==> config.mk <==
export PLATFORM = asap7
export DESIGN_NAME = change_dispenser_flat
export DESIGN_NICKNAME = d
export VERILOG_FILES = /design/src/rtl/change_dispenser_if.sv /design/src/rtl/change_dispenser.sv /design/src/flat_wrapper.sv
export SDC_FILE = /design/constraint.sdc
export NUM_CORES = 1
export LEC_CHECK = 0
export ABC_AREA = 1
export BUFFER_PORTS_ARGS = -buffer_cell BUFx3_ASAP7_75t_R
export CAP_MARGIN = 20
export CORE_MARGIN = 2
export CORE_UTILIZATION = 55
export CORNER = TC
export CTS_CLUSTER_SIZE = 16
export DETAILED_ROUTE_END_ITERATION = 12
export PLACE_DENSITY = 0.78
export SLEW_MARGIN = 20
export SYNTH_ARGS = -nofsm -noshare
export SYNTH_HDL_FRONTEND = slang
export SYNTH_SLANG_ARGS = --single-unit
==> constraint.sdc <==
# times in ps, capacitances in fF
create_clock -name in_clka -period 480 [get_ports in_clka]
set_input_delay 96 -clock in_clka [delete_from_list [all_inputs] [get_ports in_clka]]
set_output_delay 96 -clock in_clka [all_outputs]
set_load 1 [all_outputs]
==> src/rtl/change_dispenser_if.sv <==
`default_nettype none
// change_dispenser_if -- request/status bundle between a payout client and change_dispenser
// Rev 1.0
interface change_dispenser_if #(
  parameter int AMT_W = 16,
  parameter int INV_W = 8
);
  logic                    in_start;
  logic signed [AMT_W-1:0] in_amount;
  logic                    in_refill;
  logic                    out_busy;
  logic                    out_coin_1;
  logic                    out_coin_05;
  logic                    out_coin_025;
  logic                    out_done;
  logic                    out_short;
  logic                    out_err;
  logic [AMT_W-2:0]        out_remain;
  logic [INV_W-1:0]        out_inv_1;
  logic [INV_W-1:0]        out_inv_05;
  logic [INV_W-1:0]        out_inv_025;
  logic [1:0]              out_state;

  modport slave (
    input  in_start, in_amount, in_refill,
    output out_busy, out_coin_1, out_coin_05, out_coin_025, out_done,
           out_short, out_err, out_remain, out_inv_1, out_inv_05,
           out_inv_025, out_state
  );

  modport master (
    output in_start, in_amount, in_refill,
    input  out_busy, out_coin_1, out_coin_05, out_coin_025, out_done,
           out_short, out_err, out_remain, out_inv_1, out_inv_05,
           out_inv_025, out_state
  );
endinterface
`default_nettype wire

==> src/rtl/change_dispenser.sv <==
`default_nettype none
// change_dispenser -- pays signed change in quarters as $1/$0.50/$0.25 pulses with inventory fallback
// Rev 1.0
module change_dispenser #(
  parameter int AMT_W        = 16,
  parameter int INV_W        = 8,
  parameter int INV_1_INIT   = 20,
  parameter int INV_05_INIT  = 20,
  parameter int INV_025_INIT = 40,
  parameter int GAP          = 1
) (
  input  logic              in_clka,
  input  logic              in_restart,
  change_dispenser_if.slave bus
);

  localparam int RW    = AMT_W - 1;
  localparam int GAP_W = (GAP > 1) ? $clog2(GAP + 1) : 1;

  localparam logic [1:0] c_ST_IDLE = 2'd0;
  localparam logic [1:0] c_ST_PAY  = 2'd1;
  localparam logic [1:0] c_ST_GAP  = 2'd2;
  localparam logic [1:0] c_ST_DONE = 2'd3;

  localparam logic [GAP_W-1:0] c_GAP_LOAD = GAP_W'(GAP);
  localparam logic [GAP_W-1:0] c_GAP_ONE  = GAP_W'(1);
  localparam logic [INV_W-1:0] c_INV_1    = INV_W'(INV_1_INIT);
  localparam logic [INV_W-1:0] c_INV_05   = INV_W'(INV_05_INIT);
  localparam logic [INV_W-1:0] c_INV_025  = INV_W'(INV_025_INIT);
  localparam logic [INV_W-1:0] c_INV_DEC  = INV_W'(1);
  localparam logic [RW-1:0]    c_Q1       = RW'(1);
  localparam logic [RW-1:0]    c_Q2       = RW'(2);
  localparam logic [RW-1:0]    c_Q4       = RW'(4);

  logic [1:0]       r_state;
  logic [GAP_W-1:0] r_gap_cnt;
  logic [RW-1:0]    r_remain;
  logic [INV_W-1:0] r_inv_1;
  logic [INV_W-1:0] r_inv_05;
  logic [INV_W-1:0] r_inv_025;
  logic             r_coin_1;
  logic             r_coin_05;
  logic             r_coin_025;
  logic             r_done;
  logic             r_short;
  logic             r_err;

  logic [2:0]       w_coin;
  logic [RW-1:0]    w_rem_next;

  // Largest coin that fits the remainder and is still stocked; 3'b000 means shortfall.
  always_comb begin
    w_coin     = 3'b000;
    w_rem_next = r_remain;
    if (r_remain >= c_Q4 && r_inv_1 != '0) begin
      w_coin     = 3'b100;
      w_rem_next = r_remain - c_Q4;
    end else if (r_remain >= c_Q2 && r_inv_05 != '0) begin
      w_coin     = 3'b010;
      w_rem_next = r_remain - c_Q2;
    end else if (r_remain >= c_Q1 && r_inv_025 != '0) begin
      w_coin     = 3'b001;
      w_rem_next = r_remain - c_Q1;
    end
  end

  always_ff @(posedge in_clka) begin
    if (in_restart) begin
      r_state    <= c_ST_IDLE;
      r_gap_cnt  <= '0;
      r_remain   <= '0;
      r_inv_1    <= c_INV_1;
      r_inv_05   <= c_INV_05;
      r_inv_025  <= c_INV_025;
      r_coin_1   <= 1'b0;
      r_coin_05  <= 1'b0;
      r_coin_025 <= 1'b0;
      r_done     <= 1'b0;
      r_short    <= 1'b0;
      r_err      <= 1'b0;
    end else begin
      r_coin_1   <= 1'b0;
      r_coin_05  <= 1'b0;
      r_coin_025 <= 1'b0;
      r_done     <= 1'b0;
      case (r_state)
        c_ST_IDLE: begin
          if (bus.in_refill) begin
            r_inv_1   <= c_INV_1;
            r_inv_05  <= c_INV_05;
            r_inv_025 <= c_INV_025;
          end
          if (bus.in_start) begin
            r_short <= 1'b0;
            r_err   <= 1'b0;
            if (bus.in_amount[AMT_W-1]) begin
              r_err    <= 1'b1;
              r_remain <= '0;
              r_state  <= c_ST_DONE;
            end else if (bus.in_amount == '0) begin
              r_remain <= '0;
              r_state  <= c_ST_DONE;
            end else begin
              r_remain <= bus.in_amount[AMT_W-2:0];
              r_state  <= c_ST_PAY;
            end
          end
        end
        c_ST_PAY: begin
          if (w_coin == 3'b000) begin
            r_short <= 1'b1;
            r_state <= c_ST_DONE;
          end else begin
            {r_coin_1, r_coin_05, r_coin_025} <= w_coin;
            r_remain <= w_rem_next;
            if (w_coin[2]) r_inv_1   <= r_inv_1   - c_INV_DEC;
            if (w_coin[1]) r_inv_05  <= r_inv_05  - c_INV_DEC;
            if (w_coin[0]) r_inv_025 <= r_inv_025 - c_INV_DEC;
            if (w_rem_next == '0) begin
              r_state <= c_ST_DONE;
            end else if (GAP > 0) begin
              r_gap_cnt <= c_GAP_LOAD;
              r_state   <= c_ST_GAP;
            end
          end
        end
        c_ST_GAP: begin
          if (r_gap_cnt <= c_GAP_ONE) begin
            r_state <= c_ST_PAY;
          end else begin
            r_gap_cnt <= r_gap_cnt - c_GAP_ONE;
          end
        end
        c_ST_DONE: begin
          r_done  <= 1'b1;
          r_state <= c_ST_IDLE;
        end
        default: r_state <= c_ST_IDLE;
      endcase
    end
  end

  assign bus.out_busy     = (r_state != c_ST_IDLE);
  assign bus.out_coin_1   = r_coin_1;
  assign bus.out_coin_05  = r_coin_05;
  assign bus.out_coin_025 = r_coin_025;
  assign bus.out_done     = r_done;
  assign bus.out_short    = r_short;
  assign bus.out_err      = r_err;
  assign bus.out_remain   = r_remain;
  assign bus.out_inv_1    = r_inv_1;
  assign bus.out_inv_05   = r_inv_05;
  assign bus.out_inv_025  = r_inv_025;
  assign bus.out_state    = r_state;

endmodule
`default_nettype wire

==> src/flat_wrapper.sv <==
// flat-port wrapper written by rule: the top's interface ports become plain ports
module change_dispenser_flat 
#(
  parameter int AMT_W        = 16,
  parameter int INV_W        = 8,
  parameter int INV_1_INIT   = 20,
  parameter int INV_05_INIT  = 20,
  parameter int INV_025_INIT = 40,
  parameter int GAP          = 1
)
  (in_clka, in_restart, bus_in_start, bus_in_amount, bus_in_refill, bus_out_busy, bus_out_coin_1, bus_out_coin_05, bus_out_coin_025, bus_out_done, bus_out_short, bus_out_err, bus_out_remain, bus_out_inv_1, bus_out_inv_05, bus_out_inv_025, bus_out_state);
  change_dispenser_if #(.AMT_W(AMT_W), .INV_W(INV_W)) bus_i ();
  input  logic in_clka;
  input  logic in_restart;
  input wire logic [$bits(bus_i.in_start)-1:0] bus_in_start;
  input wire logic [$bits(bus_i.in_amount)-1:0] bus_in_amount;
  input wire logic [$bits(bus_i.in_refill)-1:0] bus_in_refill;
  output wire logic [$bits(bus_i.out_busy)-1:0] bus_out_busy;
  output wire logic [$bits(bus_i.out_coin_1)-1:0] bus_out_coin_1;
  output wire logic [$bits(bus_i.out_coin_05)-1:0] bus_out_coin_05;
  output wire logic [$bits(bus_i.out_coin_025)-1:0] bus_out_coin_025;
  output wire logic [$bits(bus_i.out_done)-1:0] bus_out_done;
  output wire logic [$bits(bus_i.out_short)-1:0] bus_out_short;
  output wire logic [$bits(bus_i.out_err)-1:0] bus_out_err;
  output wire logic [$bits(bus_i.out_remain)-1:0] bus_out_remain;
  output wire logic [$bits(bus_i.out_inv_1)-1:0] bus_out_inv_1;
  output wire logic [$bits(bus_i.out_inv_05)-1:0] bus_out_inv_05;
  output wire logic [$bits(bus_i.out_inv_025)-1:0] bus_out_inv_025;
  output wire logic [$bits(bus_i.out_state)-1:0] bus_out_state;
  assign bus_i.in_start = bus_in_start;
  assign bus_i.in_amount = bus_in_amount;
  assign bus_i.in_refill = bus_in_refill;
  assign bus_out_busy = bus_i.out_busy;
  assign bus_out_coin_1 = bus_i.out_coin_1;
  assign bus_out_coin_05 = bus_i.out_coin_05;
  assign bus_out_coin_025 = bus_i.out_coin_025;
  assign bus_out_done = bus_i.out_done;
  assign bus_out_short = bus_i.out_short;
  assign bus_out_err = bus_i.out_err;
  assign bus_out_remain = bus_i.out_remain;
  assign bus_out_inv_1 = bus_i.out_inv_1;
  assign bus_out_inv_05 = bus_i.out_inv_05;
  assign bus_out_inv_025 = bus_i.out_inv_025;
  assign bus_out_state = bus_i.out_state;
  change_dispenser #(.AMT_W(AMT_W), .INV_W(INV_W), .INV_1_INIT(INV_1_INIT), .INV_05_INIT(INV_05_INIT), .INV_025_INIT(INV_025_INIT), .GAP(GAP)) u_core (.in_clka(in_clka), .in_restart(in_restart), .bus(bus_i));
endmodule
==> asap7_excerpts/config.mk <==
# From asap7/config.mk (excerpt)
# A value set with ?= is a default, which the design's own settings replace.
export DONT_USE_CELLS          = *x1p*_ASAP7* *xp*_ASAP7*
export DONT_USE_CELLS          += SDF* ICG*
export PLACE_DENSITY ?= 0.60
export MIN_ROUTING_LAYER       ?= M2
export MIN_CLK_ROUTING_LAYER   ?= M4
export MAX_ROUTING_LAYER       ?= M7
==> asap7_excerpts/tech.lef <==
# From asap7/lef/asap7_tech_1x_201209.lef (excerpt)
LAYER M2
  TYPE ROUTING ;
  DIRECTION HORIZONTAL ;
  WIDTH 0.018 ;
  PITCH 0.045 0.036 ;
END M2
LAYER M3
  TYPE ROUTING ;
  DIRECTION VERTICAL ;
  PITCH 0.036 ;
  WIDTH 0.018 ;
END M3
LAYER M4
  TYPE ROUTING ;
  DIRECTION HORIZONTAL ;
  PITCH 0.048 ;
  WIDTH 0.024 ;
END M4
LAYER M5
  TYPE ROUTING ;
  DIRECTION VERTICAL ;
  PITCH 0.048 ;
  WIDTH 0.024 ;
END M5
LAYER M6
  TYPE ROUTING ;
  DIRECTION HORIZONTAL ;
  PITCH 0.064 ;
  WIDTH 0.032 ;
END M6
LAYER M7
  TYPE ROUTING ;
  DIRECTION VERTICAL ;
  PITCH 0.064 ;
  WIDTH 0.032 ;
  TYPE ROUTING ;
  DIRECTION VERTICAL ;
END M7
# From asap7/lef/asap7sc7p5t_28_R_1x_220121a.lef (excerpt)
SITE asap7sc7p5t
  CLASS CORE ;
  SIZE 0.054 BY 0.270 ;
END asap7sc7p5t
==> asap7_excerpts/setRC.tcl <==
# From asap7/setRC.tcl (excerpt)
# Resistance in kohm and capacitance in fF, per um of wire. Final timing uses extracted values instead.
set_layer_rc -layer M2 -resistance 4.62311E-02 -capacitance 1.84542E-01
set_layer_rc -layer M3 -resistance 3.63251E-02 -capacitance 1.53955E-01
set_layer_rc -layer M4 -resistance 2.03083E-02 -capacitance 1.89434E-01
set_layer_rc -layer M5 -resistance 1.93005E-02 -capacitance 1.71593E-01
set_layer_rc -layer M6 -resistance 1.18619E-02 -capacitance 1.76146E-01
set_layer_rc -layer M7 -resistance 1.25311E-02 -capacitance 1.47030E-01
set_wire_rc -signal -resistance 3.23151E-02 -capacitance 1.73323E-01
set_wire_rc -clock -resistance 5.13971E-02 -capacitance 1.44549E-01
==> asap7_excerpts/cells.lib <==
/* Excerpt of the cell library that the flow read, with its values unchanged. It holds, for a
   selection of cell families, the type with the most instances after synthesis (run 1). It also
   covers part of the worst setup path after layout (run 1). Some of that path's arcs have their
   delay table, with only the index points near the path's slews and loads. The other tables are
   samples, cut to their first index points. All files have the units and conditions of the first.
   Everything else is left out. */
/* asap7/lib/NLDM/asap7sc7p5t_INVBUF_RVT_TT_nldm_220122.lib.gz */
library (asap7sc7p5t_INVBUF_RVT_TT_nldm_211120) {
  delay_model : table_lookup;
  capacitive_load_unit (1,ff);
  leakage_power_unit : "1pW";
  time_unit : "1ps";
  voltage_unit : "1V";
  nom_temperature : 25;
  nom_voltage : 0.7;
  operating_conditions (PVT_0P7V_25C) {
    process : 1;
    temperature : 25;
    voltage : 0.7;
  }
  lu_table_template (delay_template_7x7_x1) {
    variable_1 : input_net_transition;
    variable_2 : total_output_net_capacitance;
  }
  cell (INVx1_ASAP7_75t_R) {
    area : 0.04374;
    leakage_power () {
      value : 51.1588;
    }
    pin (Y) {
      direction : output;
      function : "!A";
      timing () {
        related_pin : "A";
        timing_sense : negative_unate;
        timing_type : combinational;
        cell_rise (delay_template_7x7_x1) {
          index_1 ("10, 20, 40");
          index_2 ("1.44, 2.88, 5.76");
          values ( \
            "11.6159, 17.3129, 28.738", \
            "15.2686, 21.1646, 32.4575", \
            "20.6986, 28.2361, 39.9619" \
          );
        }
      }
    }
    pin (A) {
      direction : input;
      capacitance : 0.619928;
    }
  }
}
/* asap7/lib/NLDM/asap7sc7p5t_OA_RVT_TT_nldm_211120.lib.gz */
library (asap7sc7p5t_OA_RVT_TT_nldm_211120) {
  lu_table_template (delay_template_7x7_x1) {
    variable_1 : input_net_transition;
    variable_2 : total_output_net_capacitance;
  }
  cell (OAI21x1_ASAP7_75t_R) {
    area : 0.11664;
    pin (Y) {
      direction : output;
      function : "(!A1 * !A2) + (!B)";
      timing () {
        related_pin : "A1";
        timing_sense : negative_unate;
        timing_type : combinational;
        cell_rise (delay_template_7x7_x1) {
          index_1 ("20, 40");
          index_2 ("5.76, 11.52, 23.04");
          values ( \
            "34.8714, 57.1136, 101.681", \
            "41.7025, 63.7443, 108.134" \
          );
        }
      }
    }
    pin (A1) {
      direction : input;
      capacitance : 1.1124;
    }
    pin (A2) {
      direction : input;
      capacitance : 0.952497;
    }
    pin (B) {
      direction : input;
      capacitance : 1.25069;
    }
  }
}
/* asap7/lib/NLDM/asap7sc7p5t_SEQ_RVT_TT_nldm_220123.lib */
library (asap7sc7p5t_SEQ_RVT_TT_nldm_220123) {
  lu_table_template (delay_template_7x7) {
    variable_1 : input_net_transition;
    variable_2 : total_output_net_capacitance;
  }
  cell (DFFHQNx1_ASAP7_75t_R) {
    area : 0.2916;
    pin (QN) {
      direction : output;
      function : "IQN";
      timing () {
        related_pin : "CLK";
        timing_sense : non_unate;
        timing_type : rising_edge;
        cell_fall (delay_template_7x7) {
          index_1 ("40, 80");
          index_2 ("5.76, 11.52, 23.04");
          values ( \
            "82.014, 102.663, 140.816", \
            "89.7627, 110.403, 148.556" \
          );
        }
      }
    }
    pin (CLK) {
      direction : input;
      capacitance : 0.474736;
    }
    pin (D) {
      direction : input;
      capacitance : 0.558822;
    }
    ff (IQN,IQNN) {
      clocked_on : "CLK";
      next_state : "!D";
    }
  }
}
/* asap7/lib/NLDM/asap7sc7p5t_SIMPLE_RVT_TT_nldm_211120.lib.gz */
library (asap7sc7p5t_SIMPLE_RVT_TT_nldm_211120) {
  lu_table_template (delay_template_7x7_x1) {
    variable_1 : input_net_transition;
    variable_2 : total_output_net_capacitance;
  }
  power_lut_template (power_template_7x7_x1) {
    variable_1 : input_transition_time;
    variable_2 : total_output_net_capacitance;
  }
  cell (NAND2x1_ASAP7_75t_R) {
    area : 0.08748;
    leakage_power () {
      value : 91.2355;
    }
    pin (Y) {
      direction : output;
      function : "(!A) + (!B)";
      internal_power () {
        related_pin : "B";
        rise_power (power_template_7x7_x1) {
          index_1 ("5, 10, 20");
          index_2 ("0.72, 1.44, 2.88");
          values ( \
            "0.193895, 0.201608, 0.207855", \
            "0.186267, 0.19231, 0.1993", \
            "0.178721, 0.183319, 0.190284" \
          );
        }
      }
    }
    pin (A) {
      direction : input;
      capacitance : 0.990183;
    }
    pin (B) {
      direction : input;
      capacitance : 0.990331;
    }
  }
  cell (NAND3x2_ASAP7_75t_R) {
    area : 0.2916;
    pin (Y) {
      direction : output;
      function : "(!A) + (!B) + (!C)";
      timing () {
        related_pin : "C";
        timing_sense : negative_unate;
        timing_type : combinational;
        cell_rise (delay_template_7x7_x1) {
          index_1 ("40, 80, 160");
          index_2 ("2.88, 5.76");
          values ( \
            "30.3928, 36.5125", \
            "41.7098, 49.9262", \
            "57.9466, 69.4305" \
          );
        }
      }
    }
    pin (A) {
      direction : input;
      capacitance : 2.64384;
    }
    pin (B) {
      direction : input;
      capacitance : 2.58437;
    }
    pin (C) {
      direction : input;
      capacitance : 2.38467;
    }
  }
  cell (NOR2x1_ASAP7_75t_R) {
    area : 0.08748;
    leakage_power () {
      value : 82.0628;
    }
    pin (Y) {
      direction : output;
      function : "(!A * !B)";
      internal_power () {
        related_pin : "B";
        rise_power (power_template_7x7_x1) {
          index_1 ("5, 10");
          index_2 ("0.72, 1.44, 2.88");
          values ( \
            "0.228081, 0.232551, 0.235763", \
            "0.22085, 0.227728, 0.229636" \
          );
        }
      }
    }
    pin (A) {
      direction : input;
      capacitance : 1.00136;
    }
    pin (B) {
      direction : input;
      capacitance : 1.01718;
    }
  }
}
* Use of the excerpt's cells after synthesis (run 1)
** Cells by type
- INVx1 :: number 71, area 3.106 sq um
- NOR2x1 :: number 69, area 6.036 sq um
- NAND2x1 :: number 67, area 5.861 sq um
- DFFHQNx1 :: number 47, area 13.705 sq um
- OAI21x1 :: number 29, area 3.383 sq um
- NAND3x2 :: number 1, area 0.292 sq um
- types not in the excerpt (30) :: number 247, area 27.964 sq um
- total :: number 531, area 60.347 sq um

* Slew, load and delay along the final worst setup path (run 1)
Loads are pin plus wire capacitance. Wire resistance can move a delay away from a plain table lookup.
** Launch
- Path kind :: register to register
- Clock arrival at the launching flip-flop :: 56.9 ps
** Arcs
- DFFHQNx1 :: arc CLK -> QN, edge in and out rise -> fall, wire delay to the input 0.0 ps, input slew 41.8 ps, fanout 6, load 8.27 fF, arc delay 91.1 ps, output arrival 147.9 ps
- NAND3x2 :: arc C -> Y, edge in and out fall -> rise, wire delay to the input 0.6 ps, input slew 72.3 ps, fanout 5, load 5.17 fF, arc delay 45.6 ps, output arrival 194.1 ps
- NOR2x1 :: arc B -> Y, edge in and out rise -> fall, wire delay to the input 0.5 ps, input slew 47.8 ps, fanout 3, load 2.27 fF, arc delay 24.9 ps, output arrival 219.5 ps
- INVx1 :: arc A -> Y, edge in and out fall -> rise, wire delay to the input 0.1 ps, input slew 29.9 ps, fanout 2, load 2.80 fF, arc delay 24.2 ps, output arrival 243.8 ps
- NOR2x2 :: arc B -> Y, edge in and out rise -> fall, wire delay to the input 0.2 ps, input slew 31.2 ps, fanout 7, load 7.51 fF, arc delay 26.3 ps, output arrival 270.3 ps
- OAI21x1 :: arc A1 -> Y, edge in and out fall -> rise, wire delay to the input 0.4 ps, input slew 38.0 ps, fanout 4, load 6.45 fF, arc delay 43.4 ps, output arrival 314.2 ps
- INVx5 :: arc A -> Y, edge in and out rise -> fall, wire delay to the input 0.4 ps, input slew 69.3 ps, fanout 5, load 5.06 fF, arc delay 18.0 ps, output arrival 332.6 ps
- AO21x2 :: arc A1 -> Y, edge in and out fall -> fall, wire delay to the input 0.2 ps, input slew 21.8 ps, fanout 1, load 2.13 fF, arc delay 31.1 ps, output arrival 363.9 ps
- NAND2x2 :: arc B -> Y, edge in and out fall -> rise, wire delay to the input 0.2 ps, input slew 15.8 ps, fanout 17, load 17.11 fF, arc delay 42.5 ps, output arrival 406.6 ps
- INVx4 :: arc A -> Y, edge in and out rise -> fall, wire delay to the input 3.0 ps, input slew 89.5 ps, fanout 14, load 10.67 fF, arc delay 31.9 ps, output arrival 441.5 ps
- AO21x1 :: arc A1 -> Y, edge in and out fall -> fall, wire delay to the input 1.4 ps, input slew 41.6 ps, fanout 1, load 1.22 fF, arc delay 32.4 ps, output arrival 475.2 ps
- AOI21x1 :: arc B -> Y, edge in and out fall -> rise, wire delay to the input 0.1 ps, input slew 14.1 ps, fanout 1, load 0.60 fF, arc delay 12.5 ps, output arrival 487.8 ps
** End of the path
- Arrival time :: 487.8 ps
- Required time :: 520.9 ps
- Setup slack :: 33.1 ps

==> results.yml, run 1 <==
yosys:
  synthArstFlopShare_pct: 0
  synthSimpleGateAreaFrac_pct: 33.75
  synth_ff_type: "DFFHQNx1"
  synth_area_um2: 60.35
  synth_cells: 531
  synth.most_common_cell: "INVx1"
  synth_area_leaders: "DFFHQNx1 23%, NOR2x1 10%, NAND2x1 9.7%"
  yosys.area.top_type: "DFFHQNx1"
  yosysUniqueCellTypes: 36
  yosysSeqAreaShare_pct: 22.71
  ys_top_cells_by_count: "71 x INVx1, 69 x NOR2x1, 67 x NAND2x1"
  synth_compound_area_share_pct: 27.28
  yosys.area_share.xor_xnor_pct: 6.910
  ys_seq_elements: 47
  syn_nets: 551
  synth_warnings: 1
  syn-mean-instance-area_um2: 0.1136
  synth_comb_area_leader: "simple AND/OR/NAND/NOR gates"
  synth_top_area_share_pct: 22.71
  synth_fa_ha_area_share_pct: 0
sta:
  drv_slew: 0
  tightest_slew_ps: 150.9
  finalHoldViolCount: 0
  skew_ps: 7.165
  fmax_mhz: 2237
  setup_viol: 0
  min_period_ps: 446.9
  rsz0062_at_grt: "false"
  slew_headroom_pct: 52.84
  timing.setup.tns_ps: 0
  min_period_over_period_pct: 93.11
clock_tree:
  cts_made_buffers: 5
  cts-root-buf: "BUFx2"
  cts_max_level: 2
  cts_setup_buffers: 0
  cts.sink_count: 47
  ctsHoldBuffers: 0
  cts_tree: "done"
  clk_pin_slew_ps: 46
  postCtsResizedCells: 0
  cts_buffer_depth: 2
  insertion_delay_ps: 58
worst_setup_path:
  cp.required_ps: 521
  criticalPathCategory: "reg -> reg"
  start_kind: "flop"
  arrival_ps: 488
  critPathMaxFanout: 17
  worst_setup_path_end_kind: "flop"
routing:
  wl_per_cell_um: 2.151
  wirelength_um: 1435
  num_vias: 4708
  via_per_inst: 7.058
  ant_nets: 0
  drt_iter0_markers: 115
  drc: 0
  first_pass_iters: 4
layout:
  finalCoreUtilization_pct: 63.54
  n_antenna_cell: 0
  nets: 611
  area_growth_pct: 12.59
  drive_gt1_share_pct: 30.12
grt:
  grt_pass1_wl_um: 2243
  grt.overflow.total: 0
  grt_max_degree: 29
  grt_pass1_vias: 4409
  gr-usage-all-layers_pct: 8.130
hold_path:
  holdCritPathClass: "in -> reg"
floorplanning:
  rows: 38
  ios: 68
  die-area_um2: 209.5
  fp.coreArea_um2: 106.9
  dieHeight_um: 14.47
  die_x_um: 14.47
  start_util_pct: 56.44
placement:
  dp_hpwl_um: 1179
  gp_congestion: 0.6170
  io_buffers: 67
run:
  drv_cap: 0
power_and_ir_drop:
  max-vdd-ir-drop_uv: 3239
  power_per_cell_area_mw_per_mm2: 7891
  p_leak_nw: 59.65
outcome:
  status: "complete, no violations"
-- metal layers --
layer	track usage [%]	routed length (um)
M7	0	0
M6	0	0
M5	1.357	33
M4	2.876	156
M3	17.01	710
M2	17.95	534
-- through the flow --
stage | cells | worst slack (ps) | hold slack, ps | total power (W) | area [um2]
2_1_floorplan | 531 | 81.56 | 53.60 | 0.0004241 | 60.35
3_3_place_gp | 660 | 50.39 | 55.39 | 0.0004666 | 67.07
3_5_place_dp | 660 | 44.21 | 57.74 | 0.0004683 | 67.07
4_1_cts | 667 | 37.96 | 52.29 | 0.0005347 | 67.94
5_1_grt | 667 | 17.58 | 49.61 | 0.0005537 | 67.94
6_report | 667 | 33.07 | 53.43 | 0.0005361 | 67.94
-- flip-flops by register name, indices dropped and copies added, names as in the netlist --
signal                   flops
u_core.bus.out_coin_025      1
u_core.bus.out_coin_05       1
u_core.bus.out_coin_1        1
u_core.bus.out_done          1
u_core.bus.out_err           1
u_core.bus.out_inv_025       8
u_core.bus.out_inv_05        8
u_core.bus.out_inv_1         8
u_core.bus.out_remain       15
u_core.bus.out_short         1
u_core.bus.out_state         2
-- critical path, stage by stage, from the launching register on --
cell and delay, ps:
DFFHQNx1 91, NAND3x2 46, NOR2x1 25, INVx1 24, NOR2x2 26, OAI21x1 43
INVx5 18, AO21x2 31, NAND2x2 43, INVx4 32, AO21x1 32, AOI21x1 12
-- layout by cell type, fill, tap and decap left out, drive strengths merged --
cell type	instances
BUF	83
INV	76
NOR2	75
NAND2	75
DFFHQN	47
AO21	38
AOI21	36
OA21	31
OAI21	29
XOR2	24
AND3	17
AND2	12
NAND3	10
OR3	7
NOR3	5
AOI22	5
OA211	5
AND4	3
OR5	2
OR4	2
AOI221	2
XNOR2	2
AO32	2
AO22	1
AO221	1
OAI22	1
-- logic make-up (layout without fill, tap and decap cells) --
family          Yosys count  count (layout)
compound gates          151             151
xor+xnor                 26              26
buf+inv                  99             159
flops                    47              47
simple gates            208             208
-- power by group --
part           internal, W  switching [W]  total (W)
sequential        0.000131      0.0000163   0.000147
combinational     0.000131       0.000187   0.000319
clock            0.0000322      0.0000384  0.0000705
-- area by class of cell --
cell class / count / area (um2)
multi-input cells: 385 / 41.00
fillers: 611 / 38.99
flip-flops and latches: 47 / 13.71
repair buffers: 77 / 6.736
inverters: 75 / 3.412
well taps: 76 / 2.216
clock buffers: 6 / 0.8019
clock inverters: 1 / 0.07290
-- final timing paths --
check / from / end / slack (ps) / depth (start not counted)
min: bus_in_amount[6] / u_core.bus.out_remain[6] / 53 / 3
max: u_core.bus.out_remain[4] / u_core.bus.out_remain[11] / 33 / 11
min reg2reg: u_core.bus.out_inv_1[5] / u_core.bus.out_inv_1[5] / 56 / 1
max reg2reg: u_core.bus.out_remain[4] / u_core.bus.out_remain[11] / 33 / 11
No activity file was read; power rests on OpenSTA's default activity.
==> run 2: changes to the inputs <==
Settings changed: ABC_AREA 1 to not set, PLACE_DENSITY 0.78 to 0.8.
==> run 2 against run 1 <==
- sequential cell count is the same
- highest routed layer unchanged
- fmax up 4.6%
- critical endpoint is now u_core.bus.out_remain[3]
- worst hold slack better by 5.0 ps
- first-iteration DRC count is 7.8% higher
- via count is 15% lower
- critical path depth decreased by 4
- sequential power about the same
- critical path type unchanged
- routed wire length is 20% lower
- clock-buffer cell count up 1
- clock power shrank 10%
==> results.yml, run 2 <==
clock_tree:
  cts_tree: "done"
  ctsHoldBuffers: 0
  cts_made_buffers: 5
  cts.sink_count: 47
  cts-root-buf: "BUFx2"
  cts_max_level: 2
  cts_setup_buffers: 0
  postCtsResizedCells: 0
  clk_pin_slew_ps: 45
  insertion_delay_ps: 58
  cts_buffer_depth: 2
yosys:
  syn-mean-instance-area_um2: 0.1181
  synth_cells: 414
  synth_warnings: 1
  synth_area_um2: 48.90
  synth.most_common_cell: "INVx1"
  yosysUniqueCellTypes: 38
  synth_ff_type: "DFFHQNx1"
  synth_top_area_share_pct: 28.03
  syn_nets: 434
  synth_area_leaders: "DFFHQNx1 28%, NAND2x1 6.1%, XNOR2x2 5.6%"
  yosysSeqAreaShare_pct: 28.03
  yosys.area.top_type: "DFFHQNx1"
  synthArstFlopShare_pct: 0
  ys_top_cells_by_count: "61 x INVx1, 47 x DFFHQNx1, 34 x NAND2x1"
  ys_seq_elements: 47
layout:
  finalCoreUtilization_pct: 64.74
  nFillCells: 456
  drive_gt1_share_pct: 36.34
  layout_commonest_cell: "BUFx3"
  area_growth_pct: 13.54
  final_cell_mix: "71 x BUFx3, 61 x INVx1, 47 x DFFHQNx1"
  n_antenna_cell: 0
  nets: 484
  largest_register_ffs: 15
floorplanning:
  die-area_um2: 180.3
  fp.coreArea_um2: 85.76
  die_x_um: 13.43
  ios: 68
  rows: 34
  dieHeight_um: 13.43
  start_util_pct: 57.02
worst_setup_path:
  r2r-end: "u_core.bus.out_remain[3]"
  r2r_cells: 7
  worstSetupStartpoint: "u_core.bus.out_inv_05[0]"
  start_kind: "flop"
  r2r_start: "u_core.bus.out_inv_05[0]"
  cp.required_ps: 530
  slowest_stage: "DFFHQNx1"
  worst_setup_path_end_kind: "flop"
  criticalPathCategory: "reg -> reg"
  cp_slowest_stage_delay_ps: 88
  critPathMaxFanout: 30
  arrival_ps: 477
  rrSetupSlack_ps: 53
  path_cells: "AND4x2 -> AND5x2 -> AOI21x1 -> NOR3x1 -> OA21x2 -> AO221x1 -> AND3x1"
grt:
  grt_pass1_vias: 3596
  grt_pass1_wl_um: 1792
  grt.overflow.total: 0
  gr-usage-all-layers_pct: 7.476
  grt_max_degree: 36
routing:
  via_per_inst: 7.520
  drt_iter0_markers: 124
  ant_nets: 0
  wirelength_um: 1141
  num_vias: 4008
  drc: 0
  first_pass_iters: 4
  wl_per_cell_um: 2.141
sta:
  setup_viol: 0
  skew_ps: 6.110
  slew_headroom_pct: 58.17
  tightest_slew_ps: 133.9
  timing.setup.tns_ps: 0
  min_period_over_period_pct: 89.01
  rsz0062_at_grt: "false"
  fmax_mhz: 2340
  drv_slew: 0
  min_period_ps: 427.3
  finalHoldViolCount: 0
hold_path:
  holdPathStages: 2
  holdCritPathClass: "in -> reg"
  min_from: "in_restart"
  hold_path_end: "u_core.bus.out_short"
outcome:
  status: "complete, no violations"
placement:
  gp_congestion: 0.6002
  dp_hpwl_um: 872.7
  io_buffers: 67
power_and_ir_drop:
  power_per_cell_area_mw_per_mm2: 7159
  p_leak_nw: 50.55
  max-vdd-ir-drop_uv: 1790
run:
  drv_cap: 0
==> run 2: cell count changes in the layout (fill, tap and decap cells not counted), sizes merged, moves of 15 or more <==
cell / delta
AND4: +22
OAI21: -24
AOI21: -26
NAND2: -41
NOR2: -57
XOR2: -24
XNOR2: +15
==> run 2: logic make-up (layout without fill, tap and decap cells) <==
logic type / count (synthesis) / in the layout / share of synthesized area (%)
flip-flops: 47 / 47 / 28.03
AO/OA/AOI/OAI: 111 / 111 / 26.24
AND/OR/NAND/NOR: 150 / 150 / 29.93
buffers and inverters: 89 / 140 / 10.23
XOR/XNOR: 17 / 17 / 5.575
==> run 2: stage by stage <==
step / setup WS [ps] / total power, W / area (um2) / hold WS [ps] / instances
2_1_floorplan: 100.9 / 0.0003113 / 48.90 / 62.66 / 414
3_3_place_gp: 71.00 / 0.0003365 / 54.76 / 64.87 / 525
3_5_place_dp: 61.96 / 0.0003380 / 54.76 / 65.41 / 525
4_1_cts: 61.70 / 0.0003970 / 55.52 / 57.55 / 533
5_1_grt: 40.37 / 0.0004109 / 55.52 / 56.17 / 533
6_report: 52.73 / 0.0003975 / 55.52 / 58.39 / 533
==> run 2: worst max path at each step <==
stage / endpoint / slack (ps) / cells after the start
floorplan: u_core.bus.out_state[0] / 101 / 8
global placement: u_core.bus.out_remain[4] / 71 / 7
detailed placement: u_core.bus.out_remain[3] / 62 / 7
CTS: u_core.bus.out_remain[3] / 62 / 7
global route: u_core.bus.out_remain[2] / 40 / 7
finish: u_core.bus.out_remain[3] / 53 / 7
==> run 2: layer usage <==
metal | global-route usage (%) | routed length, um
M5 | 2.090 | 44
M6 | 0 | 0
M2 | 15.92 | 410
M3 | 15.71 | 574
M4 | 2.349 | 110
M7 | 0 | 0
==> run 2: report_power, final <==
group,switching (W),total [W],internal [W]
clock,0.0000393,0.0000633,0.0000240
sequential,0.0000160,0.000144,0.000128
combinational,0.0000942,0.000190,0.0000958
total,0.000149,0.000397,0.000248
==> run 2: final cells by class <==
class,count,area [um2],area share (%)
Multi-Input combinational cell,278,30.20,54.39
Sequential cell,47,13.71,24.68
Clock buffer,7,0.6853,1.234
Tap cell,68,1.983,3.571
Timing Repair Buffer,71,6.211,11.19
Inverter,61,2.668,4.806
Clock inverter,1,0.07290,0.1313
==> run 2: worst max-delay path: cells and delay by family, from the launching register on <==
kind            cells  cell delay [ps]
simple gates        4              165
flops               1               88
compound gates      3              153
==> run 3: changes to the inputs <==
Settings changed: BUFFER_PORTS_ARGS -buffer_cell BUFx3_ASAP7_75t_R to not set, DONT_BUFFER_PORTS set to 1, GPL_TIMING_DRIVEN set to 0, PLACE_DENSITY 0.8 to 0.73.
==> run 3 against run 2 <==
- highest routed layer unchanged
- worst hold slack got worse by 32 ps
- global-route usage rose by 0.12 points
- clock-buffer cell count did not move
- critical path depth rose by 1
==> results.yml, run 3 (synthesis results as in run 2) <==
outcome:
  status: "complete, no violations"
layout:
  nets: 441
  drive_gt1_share_pct: 29.86
  area_growth_pct: 5.397
  layout_commonest_cell: "INVx1"
  final_cell_mix: "61 x INVx1, 47 x DFFHQNx1, 34 x NAND2x1"
  largest_register_ffs: 15
  n_antenna_cell: 0
routing:
  drt-m2-wl_um: 412
  ant_nets: 0
  first_pass_iters: 4
  wl_per_cell_um: 2.390
  num_vias: 3801
  drc: 0
  wl_m4_um: 153
  wl_m3_um: 540
  drt_iter0_markers: 124
  via_per_inst: 7.757
  wirelength_um: 1171
floorplanning:
  ios: 68
  rows: 34
  die_x_um: 13.43
  dieHeight_um: 13.43
  start_util_pct: 57.02
  fp.coreArea_um2: 85.76
  die-area_um2: 180.3
placement:
  io_buffers: 0
  gp_congestion: 0.6191
  dp_hpwl_um: 922.6
sta:
  drv_slew: 0
  fmax_mhz: 2425
  slew_headroom_pct: 76.92
  hold_slack_ps: 26.41
  skew_ps: 5.857
  timing.setup.tns_ps: 0
  tightest_slew_ps: 73.86
  rsz0062_at_grt: "false"
  min_period_over_period_pct: 85.92
  finalHoldViolCount: 0
  min_period_ps: 412.4
  setup_viol: 0
hold_path:
  holdCritPathClass: "in -> reg"
  min_from: "in_restart"
  hold_path_end: "u_core.bus.out_coin_1"
  holdPathStages: 1
clock_tree:
  cts_made_buffers: 5
  cts-root-buf: "BUFx2"
  cts_buffer_depth: 2
  postCtsResizedCells: 0
  insertion_delay_ps: 59
  clk_pin_slew_ps: 45
  cts_setup_buffers: 0
  cts_tree: "done"
  ctsHoldBuffers: 0
  cts_max_level: 2
  cts.sink_count: 47
power_and_ir_drop:
  power_per_cell_area_mw_per_mm2: 7469
  max-vdd-ir-drop_uv: 2057
  p_leak_nw: 42.95
worst_setup_path:
  criticalPathCategory: "reg -> reg"
  start_kind: "flop"
  critPathMaxFanout: 9
  cp.required_ps: 528
  r2r-end: "u_core.bus.out_state[0]"
  rrSetupSlack_ps: 68
  r2r_cells: 8
  arrival_ps: 461
  r2r_start: "u_core.bus.out_inv_05[1]"
  worst_setup_path_end_kind: "flop"
grt:
  grt_pass1_wl_um: 1772
  grt_pass1_vias: 3410
  gr-usage-all-layers_pct: 7.596
  grt_max_degree: 15
  grt.overflow.total: 0
run:
  drv_cap: 0
run 3: cell count changes in the layout (fill, tap and decap cells not counted):
| cell | change |
|---|---|
| BUFx3 | -65 |
| BUFx2 | +19 |
| INVx3 | -1 |
| INVx5 | +1 |
| BUFx10 | -1 |
| BUFx6f | +1 |
| BUFx4f | +3 |
run 3: worst max-delay path, stage by stage (launching register included):
cell	delay (ps)
DFFHQNx1	83
AND4x2	58
AND5x2	51
AOI21x1	31
OA22x2	42
XNOR2x2	32
AND5x1	44
AND5x2	38
AO21x2	21
run 3: through the flow:
| stage | util (%) | instance area (um2) | power (W) | cells | setup slack (ps) |
|---|---|---|---|---|---|
| final | 60.10 | 51.54 | 0.0003850 | 490 | 67.58 |
| after global routing | 60.10 | 51.54 | 0.0003973 | 490 | 62.17 |
| after CTS | 60.10 | 51.54 | 0.0003840 | 490 | 71.91 |
| after detailed placement | 59.33 | 50.88 | 0.0003314 | 482 | 77.54 |
| after global placement | 59.33 | 50.88 | 0.0003297 | 482 | 77.98 |
| after floorplan | - | 48.90 | 0.0003113 | 414 | 100.9 |
run 3: cell type report:
class	instances	area (um2)
plain buffers	28	2.333
clock buffers	7	0.5540
clock inverters	1	0.1021
fillers	498	34.22
inverters	61	2.668
multi-input cells	278	30.20
flip-flops and latches	47	13.71
well taps	68	1.983
run 3: metal layers:
layer / global-route usage (%) / vias to the layer above / share of wire, %
M1: - / 1458 / -
M2: 15.80 / 2033 / 35
M3: 14.76 / 254 / 46
M4: 3.841 / 56 / 13
M5: 2.675 / 0 / 5.6
M6: 0 / 0 / 0
M7: 0 / - / 0
run 3: worst max-delay path by stage:
stage,startpoint,endpoint,slack (ps),cells past startpoint
after global routing,u_core.bus.out_inv_05[1],u_core.bus.out_state[0],62,8
after detailed placement,u_core.bus.out_inv_05[1],u_core.bus.out_state[0],78,8
final,u_core.bus.out_inv_05[1],u_core.bus.out_state[0],68,8
after global placement,u_core.bus.out_inv_05[1],u_core.bus.out_state[0],78,8
after CTS,u_core.bus.out_inv_05[1],u_core.bus.out_state[0],72,8
after floorplan,u_core.bus.out_inv_05[1],u_core.bus.out_state[0],101,8
run 3: power by group:
part / switching [W] / internal (W) / total [W]
registers: 0.00000847 / 0.000128 / 0.000137
clock network: 0.0000396 / 0.0000179 / 0.0000575
logic: 0.000101 / 0.0000902 / 0.000191
total: 0.000149 / 0.000236 / 0.000385
